[config.mk]
export PLATFORM = asap7
export DESIGN_NAME = sin_nco_flat
export DESIGN_NICKNAME = d
export VERILOG_FILES = /design/src/rtl/sin_nco_if.sv /design/src/rtl/sin_nco.sv /design/src/flat_wrapper.sv
export SDC_FILE = /design/constraint.sdc
export NUM_CORES = 1
export LEC_CHECK = 0
export ABC_AREA = 0
export BUFFER_PORTS_ARGS = -buffer_cell BUFx4_ASAP7_75t_R
export CORE_MARGIN = 1
export CORE_UTILIZATION = 64
export CORNER = TC
export DETAILED_ROUTE_END_ITERATION = 16
export PLACE_DENSITY = 0.95
export SKIP_LAST_GASP = 1
export SYNTH_ARGS = -nofsm -noshare
export SYNTH_HDL_FRONTEND = slang
export SYNTH_SLANG_ARGS = --single-unit
[constraint.sdc]
# times in ps, capacitances in fF
create_clock -name clk -period 1010 [get_ports clk]
set_input_delay 303 -clock clk [delete_from_list [all_inputs] [get_ports clk]]
set_output_delay 303 -clock clk [all_outputs]
set_load 0.5 [all_outputs]
[src/rtl/sin_nco_if.sv]
// Bundle of the NCO control inputs, LUT address/data pair and sample outputs.
// The slave side is the NCO itself; the master side is whoever drives the
// phase controls and owns the external quarter-wave LUT.
interface sin_nco_if #(
  parameter int ACC_W = 24
);
  logic              en;
  logic              sync;
  logic [ACC_W-1:0]  fcw;
  logic [7:0]        lut_addr;
  logic [7:0]        lut_data;
  logic signed [8:0] sample_out;
  logic              sample_valid;
  logic              wrap_pulse;

  modport master (
    output en, sync, fcw, lut_data,
    input  lut_addr, sample_out, sample_valid, wrap_pulse
  );

  modport slave (
    input  en, sync, fcw, lut_data,
    output lut_addr, sample_out, sample_valid, wrap_pulse
  );
endinterface

[src/rtl/sin_nco.sv]
// Phase accumulator NCO front end: accumulates fcw into a phase register,
// folds the phase into quadrant + quarter-wave index for an external LUT,
// then mirrors/negates the LUT value into a full-period signed sample.
// Two-stage pipeline: stage A registers the LUT address, stage B registers
// the signed sample. sync clears the phase and drops in-flight samples.
module sin_nco #(
  parameter int ACC_W = 24
) (
  input  logic     clk,
  input  logic     rst_n,
  sin_nco_if.slave bus
);

  logic [ACC_W-1:0]  phase_acc_r;
  logic              wrap_pulse_r;
  logic [7:0]        lut_addr_r;
  logic              neg_a_r;
  logic              vld_a_r;
  logic signed [8:0] sample_out_r;
  logic              sample_valid_r;

  logic              advance_s;
  logic              emit_s;
  logic [ACC_W:0]    sum_s;
  logic [1:0]        quad_s;
  logic [7:0]        idx_s;
  logic [7:0]        addr_next_s;
  logic signed [8:0] sample_next_s;

  // Phase field decode, quarter-wave folding and sample sign application.
  always_comb begin
    advance_s     = bus.en & ~bus.sync;
    emit_s        = vld_a_r & ~bus.sync;
    sum_s         = {1'b0, phase_acc_r} + {1'b0, bus.fcw};
    quad_s        = phase_acc_r[ACC_W-1 -: 2];
    idx_s         = phase_acc_r[ACC_W-3 -: 8];
    addr_next_s   = idx_s;
    sample_next_s = $signed({1'b0, bus.lut_data});
    // Odd quadrants walk the quarter wave backwards.
    if (quad_s[0]) begin
      addr_next_s = ~idx_s;
    end else begin
      addr_next_s = idx_s;
    end
    // Negative half period; negating zero stays zero in 9 bits.
    if (neg_a_r) begin
      sample_next_s = 9'sd0 - $signed({1'b0, bus.lut_data});
    end else begin
      sample_next_s = $signed({1'b0, bus.lut_data});
    end
  end

  // Phase accumulator; the wrap flag is the carry of an accepted advance.
  always_ff @(posedge clk) begin
    if (!rst_n) begin
      phase_acc_r  <= {ACC_W{1'b0}};
      wrap_pulse_r <= 1'b0;
    end else if (bus.sync) begin
      phase_acc_r  <= {ACC_W{1'b0}};
      wrap_pulse_r <= 1'b0;
    end else if (bus.en) begin
      phase_acc_r  <= sum_s[ACC_W-1:0];
      wrap_pulse_r <= sum_s[ACC_W];
    end else begin
      wrap_pulse_r <= 1'b0;
    end
  end

  // Stage A: LUT address and sign for the pre-increment phase.
  always_ff @(posedge clk) begin
    if (!rst_n) begin
      lut_addr_r <= 8'd0;
      neg_a_r    <= 1'b0;
      vld_a_r    <= 1'b0;
    end else begin
      vld_a_r <= advance_s;
      if (advance_s) begin
        lut_addr_r <= addr_next_s;
        neg_a_r    <= quad_s[1];
      end
    end
  end

  // Stage B: signed sample from the LUT value; sync drops the in-flight one.
  always_ff @(posedge clk) begin
    if (!rst_n) begin
      sample_out_r   <= 9'sd0;
      sample_valid_r <= 1'b0;
    end else begin
      sample_valid_r <= emit_s;
      if (emit_s) begin
        sample_out_r <= sample_next_s;
      end
    end
  end

  assign bus.lut_addr     = lut_addr_r;
  assign bus.sample_out   = sample_out_r;
  assign bus.sample_valid = sample_valid_r;
  assign bus.wrap_pulse   = wrap_pulse_r;

endmodule
[src/flat_wrapper.sv]
// flat-port wrapper written by rule: the top's interface ports become plain ports
module sin_nco_flat 
#(
  parameter int ACC_W = 24
)
  (clk, rst_n, bus_en, bus_sync, bus_fcw, bus_lut_data, bus_lut_addr, bus_sample_out, bus_sample_valid, bus_wrap_pulse);
  sin_nco_if #(.ACC_W(ACC_W)) bus_i ();
  input  logic clk;
  input  logic rst_n;
  input wire logic [$bits(bus_i.en)-1:0] bus_en;
  input wire logic [$bits(bus_i.sync)-1:0] bus_sync;
  input wire logic [$bits(bus_i.fcw)-1:0] bus_fcw;
  input wire logic [$bits(bus_i.lut_data)-1:0] bus_lut_data;
  output wire logic [$bits(bus_i.lut_addr)-1:0] bus_lut_addr;
  output wire logic [$bits(bus_i.sample_out)-1:0] bus_sample_out;
  output wire logic [$bits(bus_i.sample_valid)-1:0] bus_sample_valid;
  output wire logic [$bits(bus_i.wrap_pulse)-1:0] bus_wrap_pulse;
  assign bus_i.en = bus_en;
  assign bus_i.sync = bus_sync;
  assign bus_i.fcw = bus_fcw;
  assign bus_i.lut_data = bus_lut_data;
  assign bus_lut_addr = bus_i.lut_addr;
  assign bus_sample_out = bus_i.sample_out;
  assign bus_sample_valid = bus_i.sample_valid;
  assign bus_wrap_pulse = bus_i.wrap_pulse;
  sin_nco #(.ACC_W(ACC_W)) u_core (.clk(clk), .rst_n(rst_n), .bus(bus_i));
endmodule
[asap7_excerpts/config.mk]
# Some lines of asap7/config.mk
# The design's config.mk overrides what is set with ?=.
export DONT_USE_CELLS          = *x1p*_ASAP7* *xp*_ASAP7*
export DONT_USE_CELLS          += SDF* ICG*
export IO_PLACER_H             ?= M4
export IO_PLACER_V             ?= M5
export PLACE_DENSITY ?= 0.60
export MIN_ROUTING_LAYER       ?= M2
export MIN_CLK_ROUTING_LAYER   ?= M4
export MAX_ROUTING_LAYER       ?= M7
[asap7_excerpts/tech.lef]
# Some lines of asap7/lef/asap7_tech_1x_201209.lef
LAYER M2
  TYPE ROUTING ;
  DIRECTION HORIZONTAL ;
  WIDTH 0.018 ;
  PITCH 0.045 0.036 ;
END M2
LAYER M3
  TYPE ROUTING ;
  DIRECTION VERTICAL ;
  PITCH 0.036 ;
  WIDTH 0.018 ;
END M3
LAYER M4
  TYPE ROUTING ;
  DIRECTION HORIZONTAL ;
  PITCH 0.048 ;
  WIDTH 0.024 ;
END M4
LAYER M5
  TYPE ROUTING ;
  DIRECTION VERTICAL ;
  PITCH 0.048 ;
  WIDTH 0.024 ;
END M5
LAYER M6
  TYPE ROUTING ;
  DIRECTION HORIZONTAL ;
  PITCH 0.064 ;
  WIDTH 0.032 ;
END M6
LAYER M7
  TYPE ROUTING ;
  DIRECTION VERTICAL ;
  PITCH 0.064 ;
  WIDTH 0.032 ;
  TYPE ROUTING ;
  DIRECTION VERTICAL ;
END M7
# Some lines of asap7/lef/asap7sc7p5t_28_R_1x_220121a.lef
SITE asap7sc7p5t
  CLASS CORE ;
  SIZE 0.054 BY 0.270 ;
END asap7sc7p5t
[asap7_excerpts/setRC.tcl]
# Some lines of asap7/setRC.tcl
# kohm/um and fF/um, for estimates until the routed wires are extracted.
set_layer_rc -layer M2 -resistance 4.62311E-02 -capacitance 1.84542E-01
set_layer_rc -layer M3 -resistance 3.63251E-02 -capacitance 1.53955E-01
set_layer_rc -layer M4 -resistance 2.03083E-02 -capacitance 1.89434E-01
set_layer_rc -layer M5 -resistance 1.93005E-02 -capacitance 1.71593E-01
set_layer_rc -layer M6 -resistance 1.18619E-02 -capacitance 1.76146E-01
set_layer_rc -layer M7 -resistance 1.25311E-02 -capacitance 1.47030E-01
set_wire_rc -signal -resistance 3.23151E-02 -capacitance 1.73323E-01
set_wire_rc -clock -resistance 5.13971E-02 -capacitance 1.44549E-01
[asap7_excerpts/cells.lib]
/* Parts of the Liberty data used for synthesis and timing (excerpt, values as in the source).
   Cells: for some kinds of gate, the type with the most instances after synthesis (run 1). Some
   cells of the worst setup path after layout (run 1) are included. Delay tables are given for some
   arcs of that path. Where several tables fit an arc's edges, the slowest sets its delay; tables
   that set no delay on this path are left out. All files have the units and conditions of the
   first. Other cells, attributes and tables are omitted. */
/* asap7/lib/NLDM/asap7sc7p5t_INVBUF_RVT_TT_nldm_220122.lib.gz */
library (asap7sc7p5t_INVBUF_RVT_TT_nldm_211120) {
  delay_model : table_lookup;
  capacitive_load_unit (1,ff);
  leakage_power_unit : "1pW";
  time_unit : "1ps";
  voltage_unit : "1V";
  input_threshold_pct_fall : 50;
  input_threshold_pct_rise : 50;
  nom_temperature : 25;
  nom_voltage : 0.7;
  output_threshold_pct_fall : 50;
  output_threshold_pct_rise : 50;
  slew_lower_threshold_pct_fall : 10;
  slew_lower_threshold_pct_rise : 10;
  slew_upper_threshold_pct_fall : 90;
  slew_upper_threshold_pct_rise : 90;
  operating_conditions (PVT_0P7V_25C) {
    process : 1;
    temperature : 25;
    voltage : 0.7;
  }
  lu_table_template (delay_template_7x7_x1) {
    variable_1 : input_net_transition;
    variable_2 : total_output_net_capacitance;
  }
  cell (INVx1_ASAP7_75t_R) {
    area : 0.04374;
    leakage_power () {
      value : 51.1588;
    }
    pin (Y) {
      direction : output;
      function : "!A";
      timing () {
        related_pin : "A";
        timing_sense : negative_unate;
        timing_type : combinational;
        cell_rise (delay_template_7x7_x1) {
          index_1 ("5, 10, 20, 40, 80, 160, 320");
          index_2 ("0.72, 1.44, 2.88, 5.76, 11.52, 23.04, 46.08");
          values ( \
            "6.90715, 9.84125, 15.5755, 26.9756, 49.6911, 95.0852, 185.841", \
            "8.69936, 11.6159, 17.3129, 28.738, 51.4415, 96.774, 187.526", \
            "11.5932, 15.2686, 21.1646, 32.4575, 55.0418, 100.506, 191.151", \
            "15.6899, 20.6986, 28.2361, 39.9619, 62.513, 107.798, 198.791", \
            "21.0838, 28.1233, 38.7407, 54.3196, 77.9532, 123.03, 213.516", \
            "28.5652, 38.3047, 53.061, 74.7708, 106.1, 154.007, 243.749", \
            "38.8422, 52.0426, 72.259, 102.852, 146.785, 210.057, 305.864" \
          );
        }
      }
    }
    pin (A) {
      direction : input;
      capacitance : 0.619928;
    }
  }
}
/* asap7/lib/NLDM/asap7sc7p5t_OA_RVT_TT_nldm_211120.lib.gz */
library (asap7sc7p5t_OA_RVT_TT_nldm_211120) {
  cell (OA211x2_ASAP7_75t_R) {
    area : 0.11664;
    leakage_power () {
      value : 158.446;
    }
    pin (Y) {
      direction : output;
      function : "(A1 * B * C) + (A2 * B * C)";
    }
    pin (A1) {
      direction : input;
      capacitance : 0.488092;
    }
    pin (A2) {
      direction : input;
      capacitance : 0.516908;
    }
    pin (B) {
      direction : input;
      capacitance : 0.393812;
    }
    pin (C) {
      direction : input;
      capacitance : 0.404454;
    }
  }
}
/* asap7/lib/NLDM/asap7sc7p5t_SEQ_RVT_TT_nldm_220123.lib */
library (asap7sc7p5t_SEQ_RVT_TT_nldm_220123) {
  cell (DFFHQNx1_ASAP7_75t_R) {
    area : 0.2916;
    leakage_power () {
      value : 229.737;
    }
    pin (QN) {
      direction : output;
      function : "IQN";
    }
    pin (CLK) {
      direction : input;
      capacitance : 0.474736;
    }
    pin (D) {
      direction : input;
      capacitance : 0.558822;
    }
    ff (IQN,IQNN) {
      clocked_on : "CLK";
      next_state : "!D";
    }
  }
}
/* asap7/lib/NLDM/asap7sc7p5t_SIMPLE_RVT_TT_nldm_211120.lib.gz */
library (asap7sc7p5t_SIMPLE_RVT_TT_nldm_211120) {
  lu_table_template (delay_template_7x7_x1) {
    variable_1 : input_net_transition;
    variable_2 : total_output_net_capacitance;
  }
  cell (AND2x2_ASAP7_75t_R) {
    area : 0.08748;
    leakage_power () {
      value : 149.786;
    }
    pin (Y) {
      direction : output;
      function : "(A * B)";
    }
    pin (A) {
      direction : input;
      capacitance : 0.483326;
    }
    pin (B) {
      direction : input;
      capacitance : 0.526322;
    }
  }
  cell (AND4x1_ASAP7_75t_R) {
    area : 0.10206;
    pin (Y) {
      direction : output;
      function : "(A * B * C * D)";
      timing () {
        related_pin : "D";
        timing_sense : positive_unate;
        timing_type : combinational;
        cell_rise (delay_template_7x7_x1) {
          index_1 ("5, 10, 20, 40, 80, 160, 320");
          index_2 ("0.72, 1.44, 2.88, 5.76, 11.52, 23.04, 46.08");
          values ( \
            "29.5886, 33.749, 40.7354, 53.0173, 76.1411, 121.677, 212.504", \
            "30.4969, 34.6569, 41.6379, 53.9234, 77.0467, 122.586, 213.414", \
            "32.0554, 36.2086, 43.1849, 55.4628, 78.6047, 124.145, 214.974", \
            "34.6562, 38.8643, 45.865, 58.1706, 81.3226, 126.866, 217.701", \
            "38.5655, 42.8539, 50.0161, 62.5208, 85.8363, 131.424, 222.226", \
            "44.3207, 48.7929, 56.1568, 68.806, 92.2608, 138.17, 229.015", \
            "52.2976, 57.1565, 64.9363, 77.9742, 101.703, 147.589, 238.849" \
          );
        }
      }
    }
    pin (A) {
      direction : input;
      capacitance : 0.59462;
    }
    pin (B) {
      direction : input;
      capacitance : 0.552521;
    }
    pin (C) {
      direction : input;
      capacitance : 0.549304;
    }
    pin (D) {
      direction : input;
      capacitance : 0.567779;
    }
  }
  cell (FAx1_ASAP7_75t_R) {
    area : 0.20412;
    pin (CON) {
      direction : output;
      function : "(!A * !B) + (!A * !CI) + (!B * !CI)";
      timing () {
        related_pin : "CI";
        timing_sense : negative_unate;
        timing_type : combinational;
        when : "(A * !B)";
        cell_fall (delay_template_7x7_x1) {
          index_1 ("5, 10, 20, 40, 80, 160, 320");
          index_2 ("0.72, 1.44, 2.88, 5.76, 11.52, 23.04, 46.08");
          values ( \
            "14.1164, 18.3907, 26.7797, 43.4338, 76.6163, 142.876, 275.386", \
            "15.781, 20.0678, 28.4641, 45.1133, 78.242, 144.532, 277.067", \
            "18.8853, 23.1991, 31.6901, 48.2413, 81.5051, 147.708, 280.161", \
            "24.4416, 29.6789, 38.1638, 54.9147, 88.1026, 154.165, 286.558", \
            "31.9266, 38.7484, 50.0536, 68.5818, 101.608, 168.002, 300.428", \
            "41.321, 50.6733, 65.5858, 90.7151, 128.481, 194.464, 326.891", \
            "53.2781, 65.7191, 86.0098, 119.375, 171.071, 249.173, 382.006" \
          );
        }
      }
    }
    pin (SN) {
      direction : output;
      function : "(A * B * !CI) + (A * !B * CI) + (!A * B * CI) + (!A * !B * !CI)";
    }
    pin (A) {
      direction : input;
      capacitance : 1.82696;
    }
    pin (B) {
      direction : input;
      capacitance : 1.99671;
    }
    pin (CI) {
      direction : input;
      capacitance : 1.49446;
    }
  }
}
Word-level counts from Yosys, hierarchy flattened
Cells that the tools add are included.
{"block": "totals", "in_bits": 36, "ff_bits": 45}
{"block": "classes", "bitwise": 6, "add_sub_neg": 2, "n_mux": 2, "reduce_logical": 2}
{"cell": "adder 24 x 24 -> 25 bit", "count": 1}
{"cell": "two-way mux 9 bit", "count": 1}
{"cell": "subtractor 1 x 8 -> 9 bit, first input constant", "count": 1}
{"cell": "two-way mux 8 bit", "count": 1}
{"cell": "inverter 8 bit", "count": 1}
{"cell": "inverter 1 bit", "count": 3}
{"cell": "OR reduction 3 bit", "count": 1}
{"cell": "bitwise AND 1 bit", "count": 2}
{"cell": "OR reduction 2 bit", "count": 1}

Depth between registers and ports, before layout
Gate-level depths: netlist (run 1).
{"block": "logic_depth", "ltp_word": 2, "mapped_depth": 11}

Least setup slack after synthesis (run 1)
No wires, ideal clock.
{"block": "synth_timing", "path_kind": "input to register", "from": "input bus_fcw[0]", "to": "register u_core.phase_acc_r[22]", "t_arrival_ps": 587.7, "setup_slack_ps": 405.4, "n_path_buf": 0, "setup_time_ps": 17.0, "cell_stages": 10, "path_cell_list": "AND2x2 -> FAx1 -> INVx1 -> AO221x2 -> AND5x1 -> AO221x1 -> AND4x1 -> OR4x1 -> AND4x1 -> AO21x2"}
{"block": "synth_via", "elab_chain_cells": 1}
{"item": "start: declaration", "line_no": "flat_wrapper.sv:12", "text": "input wire logic [$bits(bus_i.fcw)-1:0] bus_fcw;"}
{"item": "adder 24 x 24 -> 25 bit", "line_no": "sin_nco.sv:34", "text": "sum_s = {1'b0, phase_acc_r} + {1'b0, bus.fcw};"}
{"item": "end signal: assignment", "line_no": "sin_nco.sv:56", "text": "phase_acc_r <= {ACC_W{1'b0}};"}
{"item": "end signal: assignment", "line_no": "sin_nco.sv:59", "text": "phase_acc_r <= {ACC_W{1'b0}};"}
{"item": "end signal: assignment", "line_no": "sin_nco.sv:62", "text": "phase_acc_r <= sum_s[ACC_W-1:0];"}
{"item": "end: declaration", "line_no": "sin_nco.sv:14", "text": "logic [ACC_W-1:0] phase_acc_r;"}
Every way passes these cells.
A chain may end at the register's enable or synchronous reset.

Worst setup path after layout (run 1)
Same ends and word-level chain as after synthesis.

The excerpt's cells in the synthesized netlist (run 1)
{"lib_cell": "INVx1", "count": 59, "total_area_um2": 2.581}
{"lib_cell": "DFFHQNx1", "count": 45, "total_area_um2": 13.122}
{"lib_cell": "AND2x2", "count": 42, "total_area_um2": 3.674}
{"lib_cell": "OA211x2", "count": 34, "total_area_um2": 3.966}
{"lib_cell": "AND4x1", "count": 13, "total_area_um2": 1.327}
{"lib_cell": "FAx1", "count": 1, "total_area_um2": 0.204}
{"lib_cell": "other types (35)", "count": 295, "total_area_um2": 33.505}
{"lib_cell": "total", "count": 489, "total_area_um2": 58.378}

Worst setup path after layout (run 1), arc by arc
Extracted parasitics: loads include the wires, and delays are computed at the effective capacitance, not at the whole load.
{"block": "layout_path_start", "path_kind": "input to register", "port_arrival_ps": 303.0}
{"lib_cell": "BUFx4", "arc": "A to Y", "edge_in_out": "rise to rise", "wire_delay_in_ps": 0.0, "input_transition_ps": 0.1, "fanout": 4, "output_load_fF": 2.55, "arc_delay_ps": 21.7, "out_arrival_ps": 324.7}
{"lib_cell": "AND2x2", "arc": "B to Y", "edge_in_out": "rise to rise", "wire_delay_in_ps": 0.2, "input_transition_ps": 12.8, "fanout": 1, "output_load_fF": 1.68, "arc_delay_ps": 22.5, "out_arrival_ps": 347.4}
{"lib_cell": "FAx1", "arc": "CI to CON", "edge_in_out": "rise to fall", "wire_delay_in_ps": 0.1, "input_transition_ps": 12.9, "fanout": 2, "output_load_fF": 1.90, "arc_delay_ps": 23.6, "out_arrival_ps": 371.1}
{"lib_cell": "INVx1", "arc": "A to Y", "edge_in_out": "fall to rise", "wire_delay_in_ps": 0.2, "input_transition_ps": 36.6, "fanout": 2, "output_load_fF": 1.56, "arc_delay_ps": 20.3, "out_arrival_ps": 391.6}
{"lib_cell": "AO221x2", "arc": "B2 to Y", "edge_in_out": "rise to rise", "wire_delay_in_ps": 0.1, "input_transition_ps": 23.3, "fanout": 3, "output_load_fF": 2.67, "arc_delay_ps": 35.6, "out_arrival_ps": 427.3}
{"lib_cell": "AND5x1", "arc": "B to Y", "edge_in_out": "rise to rise", "wire_delay_in_ps": 0.2, "input_transition_ps": 20.7, "fanout": 3, "output_load_fF": 2.33, "arc_delay_ps": 46.6, "out_arrival_ps": 474.1}
{"lib_cell": "AO221x1", "arc": "B1 to Y", "edge_in_out": "rise to rise", "wire_delay_in_ps": 0.3, "input_transition_ps": 30.4, "fanout": 4, "output_load_fF": 3.30, "arc_delay_ps": 42.4, "out_arrival_ps": 516.8}
{"lib_cell": "AND4x1", "arc": "C to Y", "edge_in_out": "rise to rise", "wire_delay_in_ps": 0.4, "input_transition_ps": 35.8, "fanout": 2, "output_load_fF": 1.85, "arc_delay_ps": 40.7, "out_arrival_ps": 557.9}
{"lib_cell": "OR4x1", "arc": "C to Y", "edge_in_out": "rise to rise", "wire_delay_in_ps": 0.1, "input_transition_ps": 25.0, "fanout": 2, "output_load_fF": 2.07, "arc_delay_ps": 26.2, "out_arrival_ps": 584.2}
{"lib_cell": "AND4x1", "arc": "D to Y", "edge_in_out": "rise to rise", "wire_delay_in_ps": 0.1, "input_transition_ps": 23.9, "fanout": 1, "output_load_fF": 0.69, "arc_delay_ps": 32.4, "out_arrival_ps": 616.7}
{"lib_cell": "AO21x2", "arc": "B to Y", "edge_in_out": "rise to rise", "wire_delay_in_ps": 0.1, "input_transition_ps": 16.3, "fanout": 1, "output_load_fF": 0.65, "arc_delay_ps": 17.7, "out_arrival_ps": 634.5}
{"block": "layout_capture", "t_arrival_ps": 634.5, "required_ps": 1059.6, "setup_slack_ps": 425.0}

==> reports/metrics.cfg, run 1 <==
[logic_synthesis]
synthCells = 489
synth-seq-area-share = 0.2248
postSynthAreaPerCell_um2 = 0.1194
netlist_area_um2 = 58.38
synth_ff_type = DFFHQNx1
synth_top_area_share = 0.2248
synthTopCellsByArea = DFFHQNx1, XNOR2x2, OA211x2, AND2x2, NAND2x1
synthArstFlopShare = 0
ys_types = 41
synth_fp_nets = 526
ys_warn_count = 1
synth_top_area_cell = DFFHQNx1
ys_ff_latch = 45

[drt]
vias_per_cell = 7.501
drtIter0Drc = 99
wl_per_cell_um = 1.916
postRouteAntennaNets = 0
firstDrtPassIters = 4
drcViolationCount = 0
vias = 4538
wirelength_mm = 1.159

[run]
drv_cap = 0

[layout]
final_area_um2 = 65.79
layout-drive-gt1-share = 0.4561
fillers = 469
finish.net_count = 571
multi_input_area_um2 = 41.23
final-seq-area_um2 = 13.12
final_cell_mix = INVx1, BUFx4, DFFHQNx1
antennaDiodeCount = 0
final_core_util = 0.7325
layout_commonest_cell = INVx1
layout.cells.non_filler = 605
area_delta_synth_final_pct = 12.69

[floorplan]
dieWidth_um = 11.55
die_h_um = 11.55
dieArea_um2 = 133.4
coreArea_um2 = 89.81
num_io_pins = 55
start_util = 0.6500
rows = 35

[timing]
fin_skew_ps = 6.869
drv_slew = 0
period_share = 0.5792
setup_viol = 0
finalSetupTns_ps = 0
setup_ws_ps = 425.0
grt_setup_unrepaired = false
finalHoldViolations = 0
period_minus_slack_ps = 585.0
holdWs_ps = 57.68
worst_pin_slew_ps = 172.1
slew_headroom = 0.4622
max_clock_freq_mhz = 1710

[pwr]
power_mw = 0.1411
peakVddDrop_mv = 0.8508
leakagePower_nw = 61.22
power.density_mw_per_mm2 = 2146

[worst_setup_path]
reg2reg_depth = 11
rrSetupSlack_ps = 609
cp_data_arrival_time_ps = 635
crit_type = in2reg
cp_max_fo = 4
timing.rr.start = u_core.phase_acc_r[0]
cp.required_ps = 1060
startpoint_type = primary input
r2r-end = u_core.phase_acc_r[22]
worst_setup_path_end_kind = register

[clock_network]
cts_max_path_buffers = 2
insertion_delay_ps = 61
clock_sinks = 45
cts_resized = 0
cts_setup_buffers = 0
clkSlewWorstSetupHoldPaths_ps = 50
cts_buffers = 5
root_buffer = BUFx2
cts_max_level = 2
postCtsHoldBufs = 0
cts_tree = built

[grt]
grt_overflow = 0
grt_pass1_wl_mm = 1.911
grt_max_degree = 47
grt_pass1_vias = 4352
grtUsageTotal = 0.1064

[placement]
port_buffers = 54
dpl_worst_slack_ps = 361.5
placed_cells = 597
hpwl_um = 903
gp_congestion = 0.5757
placedInstanceArea_um2 = 64.75

[worst_hold_path]
hold_depth = 1
min_path_type = reg2reg
hold_start = u_core.vld_a_r
hold_path_end = u_core.bus.sample_valid

[outcome]
status = finished, final reports clean

## synth_stat cells (all sizes together) (15+ instances only)
cell / instances
INV: 63
DFFHQN: 45
AND2: 44
XNOR2: 37
OA211: 34
NAND2: 33
AO21: 31
AND3: 28
OA21: 22
BUF: 16
AND4: 15
XOR2: 15
## sequential cells by signal, summed over array words and instances (netlist names)
signal                   flops
u_core.bus.lut_addr          8
u_core.bus.wrap_pulse        1
u_core.neg_a_r               1
u_core.bus.sample_out        9
u_core.phase_acc_r          24
u_core.bus.sample_valid      1
u_core.vld_a_r               1
## report_power, final
| part | switching [mW] | leakage, nW | internal, mW |
|---|---|---|---|
| registers | 0.00268 | 10.0 | 0.0554 |
| clock network | 0.0211 | 1.36 | 0.0163 |
| logic | 0.0211 | 49.8 | 0.0244 |
## how the worst max path moves through the flow
stage,start,end,slack [ps],cells past startpoint
global placement,bus_fcw[0],u_core.phase_acc_r[22],371,11
detailed placement,bus_fcw[0],u_core.phase_acc_r[22],361,11
CTS,bus_fcw[0],u_core.phase_acc_r[22],428,11
finish,bus_fcw[0],u_core.phase_acc_r[22],425,11
global route,bus_fcw[0],u_core.phase_acc_r[22],420,11
floorplan,bus_fcw[0],u_core.phase_acc_r[22],405,10
## metal layers
| layer | GRT usage | vias up | wire, µm |
|---|---|---|---|
| M6 | 0 | 0 | 0 |
| M7 | 0 | - | 0 |
| M1 | - | 1792 | - |
| M5 | 0.02463 | 0 | 40 |
| M2 | 0.2208 | 2448 | 396 |
| M3 | 0.2409 | 251 | 615 |
| M4 | 0.02527 | 47 | 107 |
## area by class of cell
type / instances / area share
clock buffers: 6 / 0.01219
clock inverters: 2 / 0.003546
inverters: 63 / 0.04322
multi-input cells: 365 / 0.6268
flip-flops and latches: 45 / 0.1995
well taps: 70 / 0.03103
repair buffers: 54 / 0.08378
## kinds of logic (layout without fill, tap and decap cells)
logic type	count (synthesis)	count (layout)	share of synthesized area
flip-flops	45	45	0.2248
XOR/XNOR	52	52	0.1444
AND/OR/NAND/NOR	165	165	0.2627
AO/OA/AOI/OAI	140	140	0.2800
adder cells (fa/ha/maj)	8	8	0.01923
buffers and inverters	79	125	0.06893
## worst max-delay path, cell delays in order
cell,delay (ps)
BUFx4,22
AND2x2,22
FAx1,24
INVx1,20
AO221x2,36
AND5x1,47
AO221x1,42
AND4x1,41
OR4x1,26
AND4x1,32
AO21x2,18
Power figures use the tool's default switching activity.
==> inputs of run 2 (changes only) <==
CORE_UTILIZATION = 54   (was 64)
PLACE_DENSITY = 0.86   (was 0.95)
clock period = 530 ps   (was 1010 ps; I/O delays follow)
==> run 2 against run 1 <==
Sequential power up 91%. Setup slack worse by 340 ps. Largest cell class unchanged. Critical endpoint unchanged. Flip-flop and latch count unchanged. Via count fell by 0.53%. Final cell count is 1.3% higher. Hold slack got worse by 3.1 ps. Register-to-register slack got worse by 480 ps. Critical path depth stayed put.
==> reports/metrics.cfg, run 2 (synthesis gave the netlist of run 1 again) <==
[floorplan]
dieWidth_um = 12.40
coreArea_um2 = 106.4
rows = 38
dieArea_um2 = 153.7
die_h_um = 12.40
start_util = 0.5488
num_io_pins = 55

[worst_setup_path]
cp.required_ps = 578
critPathLaunch = bus_fcw[0]
worst_setup_path_end_kind = register
crit_type = in2reg
cp_max_fo = 4
cp_data_arrival_time_ps = 490
rrSetupSlack_ps = 127
startpoint_type = primary input
timing.rr.start = u_core.phase_acc_r[0]

[grt]
grt_pass1_wl_mm = 1.873
grtUsageTotal = 0.09096
grt_overflow = 0
grt_max_degree = 45
grt_pass1_vias = 4308

[drt]
wl_per_cell_um = 1.865
vias = 4514
drcViolationCount = 0
firstDrtPassIters = 4
route.m4.wl_um = 100
drtIter0Drc = 109
vias_per_cell = 7.364
m3_length_um = 602
wl_m2_um = 415
top_layer_used = M5
wirelength_mm = 1.143
postRouteAntennaNets = 0

[timing]
grt_setup_unrepaired = false
worst_pin_slew_ps = 165.7
max_clock_freq_mhz = 2263
period_share = 0.8339
slew_headroom = 0.4821
period_minus_slack_ps = 442.0
finalHoldViolations = 0
finalSetupTns_ps = 0
fin_skew_ps = 6.561
holdWs_ps = 54.61
setup_viol = 0
drv_slew = 0

[layout]
layout_commonest_cell = INVx1
largest_register_ffs = 24
antennaDiodeCount = 0
layout-drive-gt1-share = 0.4581
top_register = u_core.phase_acc_r
area_delta_synth_final_pct = 13.61
finish.net_count = 573
final_core_util = 0.6235
final_cell_mix = INVx1, BUFx4, DFFHQNx1

[worst_hold_path]
min_path_type = reg2reg
hold_start = u_core.vld_a_r

[clock_network]
cts_resized = 0
cts_max_path_buffers = 2
clock_sinks = 45
cts_setup_buffers = 0
cts_tree = built
insertion_delay_ps = 60
root_buffer = BUFx2
cts_max_level = 2
postCtsHoldBufs = 0
clkSlewWorstSetupHoldPaths_ps = 48
cts_buffers = 5

[pwr]
leakagePower_nw = 61.38
power.density_mw_per_mm2 = 4035
peakVddDrop_mv = 3.184

[run]
drv_cap = 0

[outcome]
status = finished, final reports clean

[placement]
port_buffers = 54
gp_congestion = 0.5834
hpwl_um = 893.6

## run 2: cell count changes in the layout (fill, tap and decap cells not counted)
cell / change
BUFx3: +2
INVx6: -2
CKINVDCx5p33: +1
INVx5: +1
## run 2: final timing paths
| check | endpoint | cells past startpoint |
|---|---|---|
| worst max-delay path | u_core.phase_acc_r[22] | 11 |
| worst min-delay path | u_core.bus.sample_valid | 1 |
| worst max register to register | u_core.phase_acc_r[22] | 11 |
| worst min register to register | u_core.bus.sample_valid | 1 |
## run 2: power breakdown
| part | internal [mW] | switching (mW) | total, mW |
|---|---|---|---|
| Clock | 0.0312 | 0.0390 | 0.0701 |
| Sequential | 0.106 | 0.00506 | 0.111 |
| Combinational | 0.0468 | 0.0399 | 0.0868 |
## run 2: metrics by stage
step / std cells / power, mW / setup WS (ps) / cell area (µm²)
finish: 613 / 0.2676 / 88.02 / 66.32
global route: 613 / 0.2748 / 81.21 / 66.32
CTS: 613 / 0.2681 / 92.33 / 66.32
detailed placement: 605 / 0.2017 / 27.19 / 65.10
global placement: 605 / 0.2004 / 32.73 / 65.10
floorplan: 489 / 0.1817 / 69.37 / 58.38
## run 2: cell type report
| type | count | area [µm²] |
|---|---|---|
| clock inverters | 2 | 0.4228 |
| fillers | 555 | 40.05 |
| inverters | 63 | 2.843 |
| multi-input cells | 365 | 41.23 |
| clock buffers | 6 | 0.8019 |
| repair buffers | 56 | 5.686 |
| well taps | 76 | 2.216 |
| flip-flops and latches | 45 | 13.12 |
## run 2: layer usage
metal  vias up  global-route usage
M1        1795                   -
M2        2421              0.1952
M3         259              0.2071
M4          39             0.01974
M5           0             0.01551
M6           0                   0
M7           -                   0
## run 2: critical path: stages
cell and delay (ps):
BUFx4 22, AND2x2 22, FAx1 22, INVx1 20, AO221x2 35, AND5x1 47, AO221x1 43, AND4x1 41
OR4x1 25, AND4x1 32, AO21x2 18
==> inputs of run 3 (changes only) <==
CORE_UTILIZATION = 60   (was 54)
PLACE_DENSITY = 0.9   (was 0.86)
clock period = 460 ps   (was 530 ps; I/O delays follow)
==> run 3 against run 2 <==
Utilization up 7.5 points. Hold slack got worse by 1.3 ps. Final cell count is 0.33% higher. Via count grew 0.35%. Die area fell by 8.4%. Wire length up 0.61%. Clock-buffer cell count unchanged. Setup slack worse by 33 ps. Combinational power rose by 16%. First-iteration DRC count fell by 6.4%. Clock power increased by 16%.
==> reports/metrics.cfg, run 3 (synthesis gave the netlist of run 1 again) <==
[outcome]
status = finished, final reports clean

[grt]
grt_pass1_wl_mm = 1.871
grt_max_degree = 35
grt_pass1_vias = 4285
grtUsageTotal = 0.1012
grt_overflow = 0

[floorplan]
num_io_pins = 55
start_util = 0.6111
coreArea_um2 = 95.53
dieArea_um2 = 140.7
dieWidth_um = 11.86
die_h_um = 11.86
rows = 36

[drt]
wl_per_cell_um = 1.870
vias_per_cell = 7.366
postRouteAntennaNets = 0
drcViolationCount = 0
drtIter0Drc = 102
wirelength_mm = 1.150
route.m4.wl_um = 114
vias = 4530
m3_length_um = 597
top_layer_used = M5
firstDrtPassIters = 4
wl_m2_um = 404

[pwr]
pwr-share-clk = 0.263
switching_share = 0.3159
peakVddDrop_mv = 2.141
power.switching_mw = 0.09799
internal_power_mw = 0.2121
leakagePower_nw = 62.21
power_mw = 0.3102
pwr-share-comb = 0.326
power.density_mw_per_mm2 = 4648
seqPwrFrac = 0.411

[clock_network]
clock_sinks = 45
cts_setup_buffers = 0
cts_max_level = 2
clkSlewWorstSetupHoldPaths_ps = 48
cts_resized = 0
insertion_delay_ps = 62
cts_tree = built
cts_buffers = 5
root_buffer = BUFx2
cts_max_path_buffers = 2
postCtsHoldBufs = 0

[timing]
period_minus_slack_ps = 404.5
drv_slew = 0
grt_setup_unrepaired = false
setup_viol = 0
slew_headroom = 0.6305
finalHoldViolations = 0
fin_skew_ps = 7.339
period_share = 0.8794
worst_pin_slew_ps = 118.2
max_clock_freq_mhz = 2472

[worst_setup_path]
cpMaxStageDelayCell = AND5x1
worst_setup_path_end_kind = register
cp.required_ps = 509
cp_data_arrival_time_ps = 453
cp_slowest_stage_delay_ps = 42
reg2reg_depth = 11
cp_max_fo = 4
startpoint_type = primary input
cpMostUsedCell = AND4x1
crit_type = in2reg
crit_chain = BUFx4 -> AND2x2 -> FAx1 -> INVx1 -> AO221x2 -> AND5x1 -> AO221x1 -> AND4x1 -> OR4x1 -> AND4x1 -> AO21x2

[layout]
final_core_util = 0.6986
top_register = u_core.phase_acc_r
final_area_um2 = 66.73
finish.net_count = 579
largest_register_ffs = 24
area_delta_synth_final_pct = 14.31
layout-drive-gt1-share = 0.4641
final_cell_mix = INVx1, BUFx4, DFFHQNx1
layout_commonest_cell = INVx1
antennaDiodeCount = 0

[placement]
hpwl_um = 913
gp_congestion = 0.6067
placedInstanceArea_um2 = 65.51
port_buffers = 54

[worst_hold_path]
hold_depth = 1
min_path_type = reg2reg

[run]
drv_cap = 0

run 3: power by group through the flow:
stage	sequential, mW	combinational [mW]	clock (mW)
floorplan	0.132	0.0777	0
global placement	0.133	0.0988	0
detailed placement	0.133	0.100	0
CTS	0.128	0.101	0.0819
global route	0.128	0.105	0.0850
finish	0.128	0.101	0.0816
run 3: cell type report:
cell class                 count  area (µm²)
fill                         497       28.80
sequential                    45       13.12
tap                           72       2.100
clock buffer                   6      0.8019
timing repair buffer          62       6.211
multi-input combinational    365       41.23
inverter                      63       2.843
clock inverter                 2      0.4228
run 3: worst paths after layout:
path / startpoint / end / slack (ps)
hold / removal: u_core.vld_a_r / u_core.bus.sample_valid / 53
hold reg to reg: u_core.vld_a_r / u_core.bus.sample_valid / 53
setup reg to reg: u_core.phase_acc_r[0] / u_core.phase_acc_r[22] / 74
setup / recovery: bus_fcw[0] / u_core.phase_acc_r[22] / 55
run 3: critical path, delay by kind of cell:
| family | cells | cell delay, ps |
|---|---|---|
| buffers and inverters | 2 | 41 |
| adder cells (fa/ha/maj) | 1 | 23 |
| AO/OA/AOI/OAI | 3 | 92 |
| AND/OR/NAND/NOR | 5 | 158 |
run 3: routing by layer:
layer	global-route usage	up-vias
M7	0	-
M6	0	0
M5	0.02349	0
M4	0.02501	47
M3	0.2283	258
M2	0.2103	2419
M1	-	1806
run 3: through the flow:
stage               cells  TNS [ps]  hold WS (ps)  setup slack (ps)
floorplan             489         0         51.87             20.37
global placement      607    -7.987         53.40            -5.052
detailed placement    607    -17.20         54.36            -9.411
CTS                   615         0         53.70             57.39
global route          615         0         56.31             49.00
finish                615         0         53.33             55.46
